This run uses the IHP SG13G2 PDK with a modified .lib file. The gates' delay, capacitance and power values were changed, so the results differ from those of the original IHP SG13G2. The other PDK files (.lef, .gds, wire RC) are unchanged.

### config.mk
export PLATFORM = ihp-sg13g2
export DESIGN_NAME = piso_tx_flat
export DESIGN_NICKNAME = d
export VERILOG_FILES = /design/src/rtl/piso_tx_if.sv /design/src/rtl/piso_tx.sv /design/src/flat_wrapper.sv
export SDC_FILE = /design/constraint.sdc
export NUM_CORES = 1
export LEC_CHECK = 0
export BUFFER_PORTS_ARGS = -buffer_cell sg13g2_buf_2
export CAP_MARGIN = 15
export CORE_AREA = 25 25 88 91
export CTS_BUF_LIST = sg13g2_buf_4
export DETAILED_ROUTE_END_ITERATION = 8
export DIE_AREA = 0 0 113 116
export LIB_FILES = /design/modified/sg13g2_stdcell_typ_1p20V_25C.lib
export PLACE_DENSITY = 0.52
export REMOVE_ABC_BUFFERS = 1
export SETUP_SLACK_MARGIN = 0.05
export SYNTH_ARGS = -nofsm -noshare
export SYNTH_HDL_FRONTEND = slang
export SYNTH_SLANG_ARGS = --single-unit
### constraint.sdc
create_clock -name clk -period 0.8 [get_ports clk]
set_input_delay 0.12 -clock clk [delete_from_list [all_inputs] [get_ports clk]]
set_output_delay 0.12 -clock clk [all_outputs]
set_load 0.005 [all_outputs]
### src/rtl/piso_tx_if.sv
// Parallel-in / serial-out transmitter bus: load/din request side plus serial outputs.
interface piso_tx_if #(
    parameter int WIDTH = 8
);
    logic             load;
    logic [WIDTH-1:0] din;
    logic             ready;
    logic             sout;
    logic             sout_valid;
    logic             done;

    modport master (
        output load,
        output din,
        input  ready,
        input  sout,
        input  sout_valid,
        input  done
    );

    modport slave (
        input  load,
        input  din,
        output ready,
        output sout,
        output sout_valid,
        output done
    );
endinterface

### src/rtl/piso_tx.sv
// LSB-first serialiser for one WIDTH-bit word per frame; defining PISO_TX_PARITY_EN
// appends an even-parity bit to every frame.
//
//  state | meaning
//  ------+---------------------------------------------------------------
//  IDLE  | ready high, serial outputs quiet, waiting for load
//  SHIFT | frame in flight; cnt_q holds frame bits still to be sent
module piso_tx #(
    parameter int WIDTH = 8
) (
    input  logic        clk,
    input  logic        rst,
    piso_tx_if.slave    bus
);

`ifdef PISO_TX_PARITY_EN
    localparam int FRAME = WIDTH + 1;
`else
    localparam int FRAME = WIDTH;
`endif
    localparam int CW = $clog2(FRAME + 1);

    if (WIDTH < 2 || WIDTH > 32) begin : g_width_check
        $error("piso_tx: WIDTH out of range 2..32");
    end

    typedef enum logic {
        IDLE  = 1'b0,
        SHIFT = 1'b1
    } state_t;

    state_t           state_q, state_d;
    logic [CW-1:0]    cnt_q, cnt_d;
    logic [WIDTH-1:0] shift_q, shift_d;
    logic             sout_q, sout_d;
    logic             valid_q, valid_d;
    logic             done_q, done_d;
`ifdef PISO_TX_PARITY_EN
    logic             parity_q, parity_d;
`endif

    always_comb begin
        state_d = state_q;
        cnt_d   = cnt_q;
        shift_d = shift_q;
        sout_d  = 1'b0;
        valid_d = 1'b0;
        done_d  = 1'b0;
`ifdef PISO_TX_PARITY_EN
        parity_d = parity_q;
`endif
        case (state_q)
            IDLE: begin
                if (bus.load) begin
                    // bit 0 goes out on the accepting edge itself
                    state_d = SHIFT;
                    shift_d = bus.din >> 1;
                    sout_d  = bus.din[0];
                    valid_d = 1'b1;
                    cnt_d   = CW'(FRAME - 1);
`ifdef PISO_TX_PARITY_EN
                    parity_d = ^bus.din;
`endif
                end
            end
            SHIFT: begin
                if (cnt_q == '0) begin
                    state_d = IDLE;
                    shift_d = '0;
                end else begin
                    valid_d = 1'b1;
                    cnt_d   = cnt_q - CW'(1);
                    done_d  = (cnt_q == CW'(1));
                    sout_d  = shift_q[0];
                    shift_d = shift_q >> 1;
`ifdef PISO_TX_PARITY_EN
                    if (cnt_q == CW'(1)) begin
                        sout_d = parity_q;
                    end
`endif
                end
            end
            default: begin
                state_d = IDLE;
            end
        endcase
    end

    always_ff @(posedge clk or posedge rst) begin
        if (rst) begin
            state_q  <= IDLE;
            cnt_q    <= '0;
            shift_q  <= '0;
            sout_q   <= 1'b0;
            valid_q  <= 1'b0;
            done_q   <= 1'b0;
`ifdef PISO_TX_PARITY_EN
            parity_q <= 1'b0;
`endif
        end else begin
            state_q  <= state_d;
            cnt_q    <= cnt_d;
            shift_q  <= shift_d;
            sout_q   <= sout_d;
            valid_q  <= valid_d;
            done_q   <= done_d;
`ifdef PISO_TX_PARITY_EN
            parity_q <= parity_d;
`endif
        end
    end

    assign bus.ready      = (state_q == IDLE);
    assign bus.sout       = sout_q;
    assign bus.sout_valid = valid_q;
    assign bus.done       = done_q;

endmodule

### src/flat_wrapper.sv
// flat-port wrapper written by rule: the top's interface ports become plain ports
module piso_tx_flat 
#(
    parameter int WIDTH = 8
)
  (clk, rst, bus_load, bus_din, bus_ready, bus_sout, bus_sout_valid, bus_done);
  piso_tx_if #(.WIDTH(WIDTH)) bus_i ();
  input  logic clk;
  input  logic rst;
  input wire logic [$bits(bus_i.load)-1:0] bus_load;
  input wire logic [$bits(bus_i.din)-1:0] bus_din;
  output wire logic [$bits(bus_i.ready)-1:0] bus_ready;
  output wire logic [$bits(bus_i.sout)-1:0] bus_sout;
  output wire logic [$bits(bus_i.sout_valid)-1:0] bus_sout_valid;
  output wire logic [$bits(bus_i.done)-1:0] bus_done;
  assign bus_i.load = bus_load;
  assign bus_i.din = bus_din;
  assign bus_ready = bus_i.ready;
  assign bus_sout = bus_i.sout;
  assign bus_sout_valid = bus_i.sout_valid;
  assign bus_done = bus_i.done;
  piso_tx #(.WIDTH(WIDTH)) u_core (.clk(clk), .rst(rst), .bus(bus_i));
endmodule
### ihp-sg13g2_excerpts/config.mk
# Some lines of ihp-sg13g2/config.mk
# A value set with ?= is a default, which the design's own settings replace.
export DONT_USE_CELLS += \
sg13g2_lgcp_1 \
sg13g2_sighold \
sg13g2_slgcp_1 \
sg13g2_dfrbp_2
export IO_PLACER_V ?= Metal2
export IO_PLACER_H ?= Metal3
export MIN_ROUTING_LAYER    ?= Metal2
export MAX_ROUTING_LAYER    ?= Metal5
### ihp-sg13g2_excerpts/tech.lef
# Some lines of ihp-sg13g2/lef/sg13g2_tech.lef
LAYER Metal2
  TYPE ROUTING ;
  DIRECTION VERTICAL ;
  PITCH 0.48 ;
  WIDTH 0.20 ;
END Metal2
LAYER Metal3
  TYPE ROUTING ;
  DIRECTION HORIZONTAL ;
  PITCH 0.42 ;
  WIDTH 0.20 ;
END Metal3
LAYER Metal4
  TYPE ROUTING ;
  DIRECTION VERTICAL ;
  PITCH 0.48 ;
  WIDTH 0.20 ;
END Metal4
LAYER Metal5
  TYPE ROUTING ;
  DIRECTION HORIZONTAL ;
  PITCH 0.42 ;
  WIDTH 0.20 ;
END Metal5
# Some lines of ihp-sg13g2/lef/sg13g2_stdcell.lef
SITE CoreSite
  CLASS CORE ;
  SIZE 0.48 BY 3.78 ;
END CoreSite
### ihp-sg13g2_excerpts/setRC.tcl
# Some lines of ihp-sg13g2/setRC.tcl
# Resistance in kohm and capacitance in pF, per um of wire. Final timing uses extracted values instead.
set_layer_rc -layer Metal2 -resistance 2.53519E-03 -capacitance 1.69121E-04
set_layer_rc -layer Metal3 -resistance 1.54329E-03 -capacitance 1.82832E-04
set_layer_rc -layer Metal4 -resistance 6.31424E-04 -capacitance 1.66454E-04
set_layer_rc -layer Metal5 -resistance 6.84051E-04 -capacitance 8.57431E-05
set_wire_rc -signal -resistance 2.07259E-03 -capacitance 1.73072E-04
set_wire_rc -clock -resistance 2.48603E-03 -capacitance 1.44812E-04
### ihp-sg13g2_excerpts/modified/cells.lib
/* Modified .lib (not the original IHP SG13G2 values) */
/* An excerpt, not the whole library; the values are the modified ones that the flow read. It holds,
   for a selection of cell families, the type with the most total area after synthesis of the first
   run. Some cells of the worst setup path after synthesis of the first run are included. Delay
   tables are given for some arcs of that path, cut to the rows and columns near its slews and
   loads. Further tables are examples, with their first few index points only. Everything else is
   left out. */
/* /design/modified/sg13g2_stdcell_typ_1p20V_25C.lib (modified) */
library (sg13g2_stdcell_typ_1p20V_25C) {
  delay_model : table_lookup;
  capacitive_load_unit (1,pf);
  leakage_power_unit : "1pW";
  time_unit : "1ns";
  voltage_unit : "1V";
  input_threshold_pct_fall : 50;
  input_threshold_pct_rise : 50;
  nom_voltage : 1.2;
  output_threshold_pct_fall : 50;
  output_threshold_pct_rise : 50;
  slew_lower_threshold_pct_fall : 20;
  slew_lower_threshold_pct_rise : 20;
  slew_upper_threshold_pct_fall : 80;
  slew_upper_threshold_pct_rise : 80;
  power_lut_template (POWER_7x7ds1) {
    variable_1 : input_transition_time;
    variable_2 : total_output_net_capacitance;
  }
  lu_table_template (TIMING_DELAY_7x7ds1) {
    variable_1 : input_net_transition;
    variable_2 : total_output_net_capacitance;
  }
  power_lut_template (passive_POWER_7x1ds1) {
    variable_1 : input_transition_time;
  }
  cell (sg13g2_a21oi_1) {
    area : 9.072;
    cell_leakage_power : 141.951;
    pin (Y) {
      direction : "output";
      function : "!((A1*A2)+B1)";
      max_capacitance : 0.3;
      timing () {
        related_pin : "A1";
        timing_sense : negative_unate;
        timing_type : combinational;
        cell_rise (TIMING_DELAY_7x7ds1) {
          index_1 ("0.0186, 0.0966");
          index_2 ("0.001, 0.0234, 0.039");
          values ( \
            "0.041281, 0.157259, 0.236488", \
            "0.0639301, 0.185823, 0.265425" \
          );
        }
      }
    }
    pin (A1) {
      direction : "input";
      capacitance : 0.00259197;
    }
    pin (A2) {
      direction : "input";
      capacitance : 0.00262256;
    }
    pin (B1) {
      direction : "input";
      capacitance : 0.00247533;
    }
  }
  cell (sg13g2_and2_1) {
    area : 9.072;
    cell_leakage_power : 243.57;
    pin (X) {
      direction : "output";
      function : "(A*B)";
      max_capacitance : 0.3;
      timing () {
        related_pin : "A";
        timing_sense : positive_unate;
        timing_type : combinational;
        cell_rise (TIMING_DELAY_7x7ds1) {
          index_1 ("0.0186, 0.0966");
          index_2 ("0.001, 0.0234, 0.039");
          values ( \
            "0.0934795, 0.190466, 0.252087", \
            "0.138867, 0.237225, 0.29874" \
          );
        }
      }
    }
    pin (A) {
      direction : "input";
      capacitance : 0.00239001;
    }
    pin (B) {
      direction : "input";
      capacitance : 0.00238395;
    }
  }
  cell (sg13g2_buf_2) {
    area : 9.072;
    cell_leakage_power : 310.442;
    pin (X) {
      direction : "output";
      function : "A";
      max_capacitance : 0.6;
      timing () {
        related_pin : "A";
        timing_sense : positive_unate;
        timing_type : combinational;
        cell_rise (TIMING_DELAY_7x7ds1) {
          index_1 ("0.0186, 0.0966");
          index_2 ("0.001, 0.0468, 0.078");
          values ( \
            "0.0538256, 0.121154, 0.163168", \
            "0.0897681, 0.158134, 0.200102" \
          );
        }
      }
    }
    pin (A) {
      direction : "input";
      capacitance : 0.00311692;
    }
  }
  cell (sg13g2_dfrbpq_1) {
    area : 48.9888;
    cell_leakage_power : 811.72;
    pin (Q) {
      direction : "output";
      function : "IQ";
      max_capacitance : 0.3;
      timing () {
        related_pin : "CLK";
        timing_sense : non_unate;
        timing_type : rising_edge;
        cell_rise (TIMING_DELAY_7x7ds1) {
          index_1 ("0.0186, 0.0966");
          index_2 ("0.0234, 0.039, 0.0648");
          values ( \
            "0.270298, 0.323144, 0.410825", \
            "0.316836, 0.369823, 0.457068" \
          );
        }
      }
    }
    pin (CLK) {
      direction : "input";
      capacitance : 0.00332362;
      internal_power () {
        rise_power (passive_POWER_7x1ds1) {
          index_1 ("0.0186, 0.0966, 0.174");
          values ( \
            "0.0121515, 0.0117266, 0.0117556" \
          );
        }
      }
    }
    pin (D) {
      direction : "input";
      capacitance : 0.00170354;
    }
    pin (RESET_B) {
      direction : "input";
      capacitance : 0.00610399;
    }
    ff (IQ,IQN) {
      clear : "RESET_B'";
      clocked_on : "CLK";
      next_state : "D";
    }
  }
  cell (sg13g2_inv_1) {
    area : 5.4432;
    cell_leakage_power : 116.556;
    pin (Y) {
      direction : "output";
      function : "!(A)";
      max_capacitance : 0.3;
      timing () {
        related_pin : "A";
        timing_sense : negative_unate;
        timing_type : combinational;
        cell_fall (TIMING_DELAY_7x7ds1) {
          index_1 ("0.0186, 0.0966, 0.174");
          index_2 ("0.0234, 0.039");
          values ( \
            "0.0699838, 0.10341", \
            "0.114314, 0.150818", \
            "0.147338, 0.190287" \
          );
        }
      }
    }
    pin (A) {
      direction : "input";
      capacitance : 0.00295347;
    }
  }
  cell (sg13g2_mux2_1) {
    area : 18.144;
    cell_leakage_power : 448.337;
    pin (X) {
      direction : "output";
      function : "(!S*A0)+(S*A1)";
      max_capacitance : 0.3;
      timing () {
        related_pin : "A0";
        timing_sense : positive_unate;
        timing_type : combinational;
        cell_rise (TIMING_DELAY_7x7ds1) {
          index_1 ("0.0186, 0.0966, 0.174");
          index_2 ("0.001, 0.0234, 0.039");
          values ( \
            "0.0723191, 0.136964, 0.177597", \
            "0.104828, 0.169777, 0.210499", \
            "0.12695, 0.192716, 0.233569" \
          );
        }
      }
      internal_power () {
        related_pin : "S";
        rise_power (POWER_7x7ds1) {
          index_1 ("0.0186, 0.0966, 0.174");
          index_2 ("0.001, 0.0234");
          values ( \
            "0.00962138, 0.0100248", \
            "0.00952456, 0.00990753", \
            "0.00949148, 0.00979941" \
          );
        }
      }
    }
    pin (A0) {
      direction : "input";
      capacitance : 0.00236347;
    }
    pin (A1) {
      direction : "input";
      capacitance : 0.00245192;
    }
    pin (S) {
      direction : "input";
      capacitance : 0.00429276;
    }
  }
  cell (sg13g2_nand2_1) {
    area : 7.2576;
    cell_leakage_power : 86.1203;
    pin (Y) {
      direction : "output";
      function : "!(A*B)";
      max_capacitance : 0.3;
      internal_power () {
        related_pin : "B";
        rise_power (POWER_7x7ds1) {
          index_1 ("0.0186, 0.0966");
          index_2 ("0.001, 0.0234, 0.039");
          values ( \
            "0.00337594, 0.00363128, 0.00358857", \
            "0.00311193, 0.00339569, 0.00340468" \
          );
        }
      }
    }
    pin (A) {
      direction : "input";
      capacitance : 0.00343426;
    }
    pin (B) {
      direction : "input";
      capacitance : 0.00354396;
    }
  }
  cell (sg13g2_nand3_1) {
    area : 9.072;
    pin (Y) {
      direction : "output";
      function : "!(A*B*C)";
      max_capacitance : 0.3;
      timing () {
        related_pin : "B";
        timing_sense : negative_unate;
        timing_type : combinational;
        cell_fall (TIMING_DELAY_7x7ds1) {
          index_1 ("0.0186, 0.0966");
          index_2 ("0.001, 0.0234");
          values ( \
            "0.0570468, 0.201848", \
            "0.084852, 0.23868" \
          );
        }
      }
    }
    pin (A) {
      direction : "input";
      capacitance : 0.00342693;
    }
    pin (B) {
      direction : "input";
      capacitance : 0.00358129;
    }
    pin (C) {
      direction : "input";
      capacitance : 0.00354521;
    }
  }
  cell (sg13g2_nor2_1) {
    area : 7.2576;
    cell_leakage_power : 132.678;
    pin (Y) {
      direction : "output";
      function : "!(A+B)";
      max_capacitance : 0.3;
      timing () {
        related_pin : "A";
        timing_sense : negative_unate;
        timing_type : combinational;
        cell_rise (TIMING_DELAY_7x7ds1) {
          index_1 ("0.0186, 0.0966, 0.174");
          index_2 ("0.001, 0.0234");
          values ( \
            "0.0436258, 0.179834", \
            "0.068235, 0.212202", \
            "0.0816067, 0.240444" \
          );
        }
      }
    }
    pin (A) {
      direction : "input";
      capacitance : 0.00252376;
    }
    pin (B) {
      direction : "input";
      capacitance : 0.00242282;
    }
  }
  cell (sg13g2_o21ai_1) {
    area : 9.072;
    cell_leakage_power : 167.165;
    pin (Y) {
      direction : "output";
      function : "!((A1+A2)*B1)";
      max_capacitance : 0.3;
      timing () {
        related_pin : "A1";
        timing_sense : negative_unate;
        timing_type : combinational;
        cell_rise (TIMING_DELAY_7x7ds1) {
          index_1 ("0.0966, 0.174");
          index_2 ("0.001, 0.0234");
          values ( \
            "0.105837, 0.284196", \
            "0.126411, 0.314979" \
          );
        }
      }
    }
    pin (A1) {
      direction : "input";
      capacitance : 0.00374242;
    }
    pin (A2) {
      direction : "input";
      capacitance : 0.00370807;
    }
    pin (B1) {
      direction : "input";
      capacitance : 0.00356269;
    }
  }
  cell (sg13g2_or2_1) {
    area : 9.072;
    cell_leakage_power : 205.662;
    pin (X) {
      direction : "output";
      function : "(A+B)";
      max_capacitance : 0.3;
      timing () {
        related_pin : "A";
        timing_sense : positive_unate;
        timing_type : combinational;
        cell_rise (TIMING_DELAY_7x7ds1) {
          index_1 ("0.0186, 0.0966, 0.174");
          index_2 ("0.001, 0.0234, 0.039");
          values ( \
            "0.0552394, 0.119894, 0.162459", \
            "0.0916598, 0.156827, 0.199444", \
            "0.115147, 0.181167, 0.223743" \
          );
        }
      }
    }
    pin (A) {
      direction : "input";
      capacitance : 0.00316;
    }
    pin (B) {
      direction : "input";
      capacitance : 0.00294031;
    }
  }
}
# results with the modified .lib
# Use of the excerpt's cells after synthesis of the first run
synth_cell_usage:
  columns: ["cell", "n", "area_um2"]
  rows:
  - ["dfrbpq_1", 14, 685.8]
  - ["mux2_1", 6, 108.9]
  - ["nand2_1", 14, 101.6]
  - ["a21oi_1", 8, 72.6]
  - ["nor2_1", 5, 36.3]
  - ["inv_1", 4, 21.8]
  - ["nand3_1", 2, 18.1]
  - ["or2_1", 2, 18.1]
  - ["and2_1", 1, 9.1]
  - ["buf_2", 1, 9.1]
  - ["o21ai_1", 1, 9.1]
  - ["types not in the excerpt (9)", 12, 136.0]
  - ["all cells", 70, 1226.5]

# Worst setup path after synthesis of the first run, arc by arc
# Ideal clock, no wire load.
synth_path_start:
  kind: "flip-flop to flip-flop"
  launch_clk_at_ns: 0.0000
synth_path_arcs:
  columns: ["cell", "arc", "edge_in_out", "input_slew_ns", "load_cap_pF", "arc_delay_ns"]
  rows:
  - ["dfrbpq_1", "CLK->Q", "rise->rise", 0.0000, 0.0271, 0.2716]
  - ["inv_1", "A->Y", "rise->fall", 0.1438, 0.0313, 0.1549]
  - ["o21ai_1", "A1->Y", "fall->rise", 0.1183, 0.0037, 0.1335]
  - ["nand3_1", "B->Y", "rise->fall", 0.0904, 0.0017, 0.0875]
synth_capture:
  arrival_time_ns: 0.6476
  required_time_ns: 0.6427
  slack_ns: -0.0049

# results with the modified .lib
==> key figures, run 1 <==
Outcome
  • Result of the run: complete, but fails checks
  • Violated checks: setup timing

STA
  • Number of max-fanout violations in the final report: 0
  • Final Critical Period: 0.8203 ns
  • Upper clock frequency limit: 1219 MHz
  • Worst slew margin relative to its limit: 0.9327
  • Final setup slack of the worst path: -0.02028 ns
  • Final period utilization: 1.025
  • Final-report max-slew violation count: 0
  • Number of endpoints with negative hold slack in the final report: 0
  • Post-Route Skew: 0.002219 ns
  • Setup-violating endpoint count in the final report: 8
  • Slew of the pin with the lowest slew margin: 0.1688 ns
  • Unrepaired setup endpoints after global routing: yes

Finish
  • Number of fillers in the final layout: 265
  • Share of cells above drive strength 1: 0.3010
  • Final core occ: 0.4091
  • Net count, final: 116
  • Area Growth Syn to Fin: 33.73%
  • Post-route cell area: 0.001640 mm^2
  • Finished Layout Cells: 103
  • Antenna diode count: 0

Synth
  • Primary FF master, synth: sg13g2_dfrbpq_1
  • Total standard cell area after synthesis: 0.001227 mm^2
  • Cell taking the most area after synthesis: sg13g2_dfrbpq_1
  • Multiplexer area fraction after synthesis: 0.08876
  • Most numerous cell types in the synthesized netlist: sg13g2_dfrbpq_1, sg13g2_nand2_1, sg13g2_a21oi_1
  • Number of warning messages in the yosys log: 1
  • Share of the yosys chip area belonging to registers: 0.5592
  • Synthesis-stage register bit count: 14
  • Simple-gate area share of the yosys netlist: 0.2337
  • Avg Cell Area, Syn: 17.52 um^2
  • Post-synthesis xor/xnor area fraction: 0
  • Proportion of netlist area held by the largest area contributor: 0.5592
  • Cell variety after synth: 20
  • Synthesized instance count: 70
  • Compound-Gate Fraction of Synth Area: 0.08725
  • Combinational family with the most area after synthesis: simple AND/OR/NAND/NOR gates
  • Top cells by area in the synthesized netlist: sg13g2_dfrbpq_1, sg13g2_mux2_1, sg13g2_nand2_1

Detailed routing
  • Number of iterations in the first detailed-routing pass: 4
  • Detailed router's first-iteration violation count: 37
  • Wire length reported by the detailed router: 2.474 mm
  • Routed wire length per instance: 24.02 um
  • Via Count: 578
  • WL Metal4: 40 um
  • Routed length on Metal2: 1.538 mm
  • Post-detailed-route via-to-cell ratio: 5.612
  • Antenna Violating Nets Remaining: 0
  • Number of design rule violations left after detail routing: 0
  • Metal3 Wirelength: 896 um

Critical path
  • CP Buf/Inv Count: 2
  • Largest delay share family, worst path: flip-flops
  • Most repeated library cell on the critical path: sg13g2_buf_2
  • Worst Setup Start Kind: register
  • Start-to-end type of the worst setup path: reg2reg
  • Worst path max stage delay: 0.26 ns
  • Required time of the critical path: 0.82 ns
  • Ordered cell list for the critical path: buf_2 > nand2b_2 > nor3_2 > buf_2 > a221oi_1
  • Crit path max-delay cell type: sg13g2_dfrbpq_2
  • Maximum net fanout on the critical path: 6
  • Data arrival at the endpoint of the critical path: 0.85 ns
  • CP endpoint kind: register

GRT
  • Antenna violations before repair: 0
  • First-pass GRT wire length: 3.952 mm
  • All-Layer GR Usage: 0.02724
  • Via count of the first global-routing pass: 618
  • Overflow left after global routing: 0
  • Pin count of the biggest net entering global routing: 9

Floorplan
  • Core region area: 0.004010 mm^2
  • Top-level port count: 15
  • # rows: 17
  • Die outline width: 113 um
  • Chip height: 116 um
  • Die ar.: 0.01311 mm^2
  • Count of inserted tapcells: 0
  • Initial Utilization: 0.3059

Power
  • Lkg Pwr: 253.4 nW
  • Pwr dens: 1960 mW/mm^2
  • Worst ir drop on vdd: 11.45 mV

Job
  • Maximum capacitance violations: 0

Clock network
  • Worst-skew pair later-pin latency: 0.17 ns
  • TritonCTS clock tree: built
  • Maximum count of clock buffers along a single path: 2
  • Clk slew on worst S/H paths: 0.05 ns
  • Total CTS buffers: 3
  • CTS H-tree depth: 1
  • Root buf cell: sg13g2_buf_4
  • Clock tree sinks: 14

Place
  • Total half-perimeter wirelength after legalization and detailed placement: 1.864 mm
  • Instance area at placement: 0.001464 mm^2
  • Port bufs: 14
  • Final GP Congestion: 0.4771
  • Post-placement cell count: 97
  • Worst setup slack before clock tree synthesis: -0.02017 ns

Min path
  • Worst hold path class: in2reg
[worst min-delay path, cell delays in order]
cell and delay, ns:
sg13g2_buf_2 0.05, sg13g2_nand2_1 0.04, sg13g2_a21oi_1 0.05
[power breakdown]
group          internal, mW  switching [mW]  total (mW)
Combinational         0.856           0.474        1.33
Clock                 0.182           0.162       0.345
Sequential             1.45          0.0911        1.54
[worst paths after layout]
path / to / cells past startpoint / start / slack [ns]
worst max-delay path: u_core.cnt_q[1]$_DFFE_PP0P_ / 5 / u_core.state_q$_DFF_PP0_ / -0.02
worst min register to register: u_core.shift_q[3]$_DFFE_PP0P_ / 2 / u_core.shift_q[4]$_DFFE_PP0P_ / 0.35
min in group asynchronous: u_core.shift_q[2]$_DFFE_PP0P_ / 3 / rst / 0.34
max in group asynchronous: u_core.cnt_q[3]$_DFFE_PP0P_ / 3 / rst / 0.38
worst max register to register: u_core.cnt_q[1]$_DFFE_PP0P_ / 5 / u_core.state_q$_DFF_PP0_ / -0.02
worst min-delay path: u_core.shift_q[6]$_DFFE_PP0P_ / 3 / bus_din[7] / 0.12
[timing repair]
action | 4_1_cts | 5_1_grt
pin swaps | 2 | 1
setup buffers | 3 | 0
hold buffers | 0 | 0
hold endpoints to repair | 0 | 0
setup endpoints to repair | 13 | 14
gates resized for setup | 14 | 2
[flip-flops by register name (all words and copies together), names as in the netlist]
| register | count |
|---|---|
| u_core.bus.sout | 1 |
| u_core.cnt_q | 4 |
| u_core.shift_q | 7 |
| u_core.state_q | 1 |
| u_core.bus.done | 1 |
[through the flow]
step	setup TNS (ns)	power, mW	hold WS, ns
global placement	0	2.477	0.3053
detailed placement	-0.02707	2.486	0.3087
floorplan	-1.079	2.064	0.2304
CTS	-0.08009	3.193	0.1185
finish	-0.06912	3.215	0.1233
global route	-0.7103	3.365	0.1282
[cells by family after synthesis]
| group | after synthesis |
|---|---|
| compound gates | 11 |
| buf+inv | 6 |
| flops | 14 |
| mux | 6 |
| simple gates | 33 |
[metal layers]
metal   up-vias  part of all wire  global-route usage
Metal1      315                 -                   -
Metal2      253              0.62             0.07700
Metal3       10              0.36             0.03611
Metal4        0             0.016                   0
Metal5        -                 0                   0
[area by class of cell]
type	count	area, um^2	area share
inverter	4	34.47	0.02102
multi-input combinational	50	508.0	0.3097
clock buffer	3	43.55	0.02655
timing repair buffer	32	366.5	0.2235
sequential	14	687.7	0.4192
[cell usage in the layout (no fill, tap or decap), drive strengths merged]
master / instances
and2: 1
dfrbpq: 14
nor2b: 2
mux2: 6
nor2: 5
a21oi: 8
a221oi: 1
nand2: 14
nor3: 3
nor4: 1
nand3: 2
nand2b: 3
a22oi: 1
buf: 35
o21ai: 1
or2: 2
inv: 4
Power figures use the tool's default switching activity.
==> inputs of run 2 (changes only) <==
Settings changed: CELL_PAD_IN_SITES_DETAIL_PLACEMENT set to 1, CELL_PAD_IN_SITES_GLOBAL_PLACEMENT set to 2, PLACE_DENSITY 0.52 to 0.73.
# results with the modified .lib
==> run 2 against run 1 <==
Critical path depth decreased by 1. Critical path type unchanged. Largest cell class unchanged. Final area rose by 4.5%. Clock-buffer cell count did not move. Setup slack worse by 0.040 ns. Sequential share of layout area down 1.6 points. The run still ends with setup timing unresolved. Combinational power grew 9%. First-iteration DRC count rose by 19%.
==> key figures, run 2 (synthesis results as in run 1) <==
STA
  • Final sum of negative setup slack: -0.5151 ns (was -0.06912 ns)
  • Final setup slack of the worst path: -0.06005 ns (was -0.02028 ns)
  • Unrepaired setup endpoints after global routing: yes (unchanged)
  • Final period utilization: 1.075 (was 1.025)
  • Upper clock frequency limit: 1163 MHz (was 1219 MHz)
  • Number of max-fanout violations in the final report: 0 (unchanged)
  • Number of endpoints with negative hold slack in the final report: 0 (unchanged)
  • Worst slew margin relative to its limit: 0.9285 (was 0.9327)
  • Post-Route Skew: 0.002101 ns (was 0.002219 ns)
  • Final Critical Period: 0.8601 ns (was 0.8203 ns)
  • Smallest hold slack: 0.1197 ns (was 0.1233 ns)
  • Setup-violating endpoint count in the final report: 12 (was 8)
  • Final-report max-slew violation count: 0 (unchanged)
  • Slew of the pin with the lowest slew margin: 0.1794 ns (was 0.1688 ns)

Floorplan
  • Count of inserted tapcells: 0 (unchanged)
  • Core region area: 0.004010 mm^2 (unchanged)
  • Die outline width: 113 um (unchanged)
  • Initial Utilization: 0.3059 (unchanged)
  • Die ar.: 0.01311 mm^2 (unchanged)
  • Top-level port count: 15 (unchanged)
  • Chip height: 116 um (unchanged)
  • # rows: 17 (unchanged)

GRT
  • Via count of the first global-routing pass: 689 (was 618)
  • All-Layer GR Usage: 0.03022 (was 0.02724)
  • Overflow left after global routing: 0 (unchanged)
  • Pin count of the biggest net entering global routing: 9 (unchanged)
  • First-pass GRT wire length: 4.320 mm (was 3.952 mm)
  • Antenna violations before repair: 0 (unchanged)

Clock network
  • Clock tree sinks: 14 (unchanged)
  • Maximum count of clock buffers along a single path: 2 (unchanged)
  • Hold Buf Count CTS: 0 (unchanged)
  • Worst-skew pair later-pin latency: 0.17 ns (about the same)
  • Root buf cell: sg13g2_buf_4 (unchanged)
  • TritonCTS clock tree: built (unchanged)
  • Total CTS buffers: 3 (unchanged)
  • Clk slew on worst S/H paths: 0.05 ns (about the same)
  • CTS H-tree depth: 1 (unchanged)

Critical path
  • Start-to-end type of the worst setup path: reg2reg (unchanged)
  • CP Buf/Inv Count: 1 (was 2)
  • Maximum net fanout on the critical path: 8 (was 6)
  • CP endpoint kind: register (unchanged)
  • Ordered cell list for the critical path: or2_1 > nor3_2 > buf_8 > nor3_2 (was buf_2 > nand2b_2 > nor3_2 > buf_2 > a221oi_1)
  • Worst path max stage delay: 0.24 ns (was 0.26 ns)
  • Required time of the critical path: 0.84 ns (was 0.82 ns)
  • Most repeated library cell on the critical path: sg13g2_nor3_2 (was sg13g2_buf_2)
  • Worst Setup Start Kind: register (unchanged)
  • Data arrival at the endpoint of the critical path: 0.90 ns (was 0.85 ns)
  • Largest delay share family, worst path: simple AND/OR/NAND/NOR gates (was flip-flops)
  • R2r setup slk: -0.06 ns (was -0.02 ns)
  • Crit path max-delay cell type: sg13g2_dfrbpq_2 (unchanged)

Detailed routing
  • Routed wire length per instance: 24.75 um (was 24.02 um)
  • Number of iterations in the first detailed-routing pass: 2 (was 4)
  • Wire length reported by the detailed router: 2.648 mm (was 2.474 mm)
  • Post-detailed-route via-to-cell ratio: 5.523 (was 5.612)
  • Number of design rule violations left after detail routing: 0 (unchanged)
  • Antenna Violating Nets Remaining: 0 (unchanged)
  • Via Count: 591 (was 578)
  • Detailed router's first-iteration violation count: 44 (was 37)

Place
  • Final GP Congestion: 0.4747 (was 0.4771)
  • Instance area at placement: 0.001511 mm^2 (was 0.001464 mm^2)
  • Post-placement cell count: 100 (was 97)
  • Port bufs: 14 (unchanged)
  • Worst setup slack before clock tree synthesis: -0.07889 ns (was -0.02017 ns)
  • Total half-perimeter wirelength after legalization and detailed placement: 1.999 mm (was 1.864 mm)

Finish
  • Largest register FFs: 7 (unchanged)
  • Commonest non-fill, non-tap cell in the layout: sg13g2_buf_2 (unchanged)
  • Net count, final: 120 (was 116)
  • Largest registers ranked by flip-flop count: u_core.shift_q (7), u_core.cnt_q (4) (unchanged)
  • Area Growth Syn to Fin: 39.79% (was 33.73%)
  • Post-route cell area: 0.001715 mm^2 (was 0.001640 mm^2)
  • Largest register by flop count: u_core.shift_q (unchanged)
  • Finished Layout Cells: 107 (was 103)
  • Antenna diode count: 0 (unchanged)
  • Most frequent cells in the layout: sg13g2_buf_2, sg13g2_nand2_1, sg13g2_buf_1, sg13g2_dfrbpq_1, sg13g2_buf_8 (was sg13g2_buf_2, sg13g2_nand2_1, sg13g2_dfrbpq_1, sg13g2_buf_1, sg13g2_a21oi_1)
  • Share of cells above drive strength 1: 0.3925 (was 0.3010)

Outcome
  • Result of the run: complete, but fails checks (unchanged)
  • Violated checks: setup timing (unchanged)

Power
  • Int Power: 2.555 mW (was 2.488 mW)
  • Worst ir drop on vdd: 12.54 mV (was 11.45 mV)
  • Relative contribution of the clock network to total power: 0.100 (was 0.107)
  • Lkg Pwr: 233.1 nW (was 253.4 nW)
  • Switching power summed over all nets: 778.7 uW (was 726.9 uW)
  • Portion of total power attributed to combinational logic: 0.436 (was 0.413)
  • Proportion of total power due to net switching: 0.2336 (was 0.2261)
  • Pwr dens: 1944 mW/mm^2 (was 1960 mW/mm^2)
  • Power share of the sequential group: 0.464 (was 0.479)

Min path
  • Worst hold path class: in2reg (unchanged)

Job
  • Maximum capacitance violations: 0 (unchanged)
==> run 2: per-stage QoR <==
stage	power [mW]	utilization
after global placement	2.560	0.3769
after global routing	3.508	0.4276
final	3.334	0.4276
after CTS	3.281	0.4213
after detailed placement	2.585	0.3769
after floorplan	2.064	-
==> run 2: tightest hold or removal path, delay by kind of cell <==
family / cells / cell delay [ns]
AOI/OAI and AO/OA: 1 / 0.04
buffers and inverters: 1 / 0.05
and+or+nand+nor: 1 / 0.04
==> run 2: final cells by class <==
class / count / area, um^2
repair buffers: 36 / 404.6
inverters: 4 / 27.22
fillers: 283 / 2295
flip-flops and latches: 14 / 691.3
multi-input cells: 50 / 547.9
clock buffers: 3 / 43.55
==> run 2: power by group through the flow <==
stage,registers [mW],clock network (mW),logic (mW)
final,1.55,0.335,1.45
after global routing,1.57,0.372,1.57
after CTS,1.54,0.345,1.40
after detailed placement,1.56,0,1.03
after global placement,1.55,0,1.01
after floorplan,1.57,0,0.493
==> run 2: per-layer routing <==
| metal | up-vias | global-route usage | routed length (um) |
|---|---|---|---|
| Metal5 | - | 0 | 0 |
| Metal4 | 0 | 0 | 36 |
| Metal3 | 4 | 0.04227 | 1082 |
| Metal2 | 262 | 0.08263 | 1528 |
| Metal1 | 325 | - | - |
==> run 2: worst paths after layout <==
kind	from	endpoint	cells past startpoint
min	bus_din[7]	u_core.shift_q[6]$_DFFE_PP0P_	3
max	u_core.cnt_q[0]$_DFFE_PP0P_	u_core.cnt_q[0]$_DFFE_PP0P_	4
min reg2reg	u_core.shift_q[6]$_DFFE_PP0P_	u_core.shift_q[5]$_DFFE_PP0P_	2
max in group asynchronous	rst	u_core.bus.sout$_DFF_PP0_	3
min in group asynchronous	rst	u_core.state_q$_DFF_PP0_	3
max reg2reg	u_core.cnt_q[0]$_DFFE_PP0P_	u_core.cnt_q[0]$_DFFE_PP0P_	4
==> run 2: timing repair <==
action / CTS / global route
setup buffers: 5 / 1
endpoints found under the setup margin: 14 / 15
resized for setup: 18 / 6
pin swaps: 8 / 3
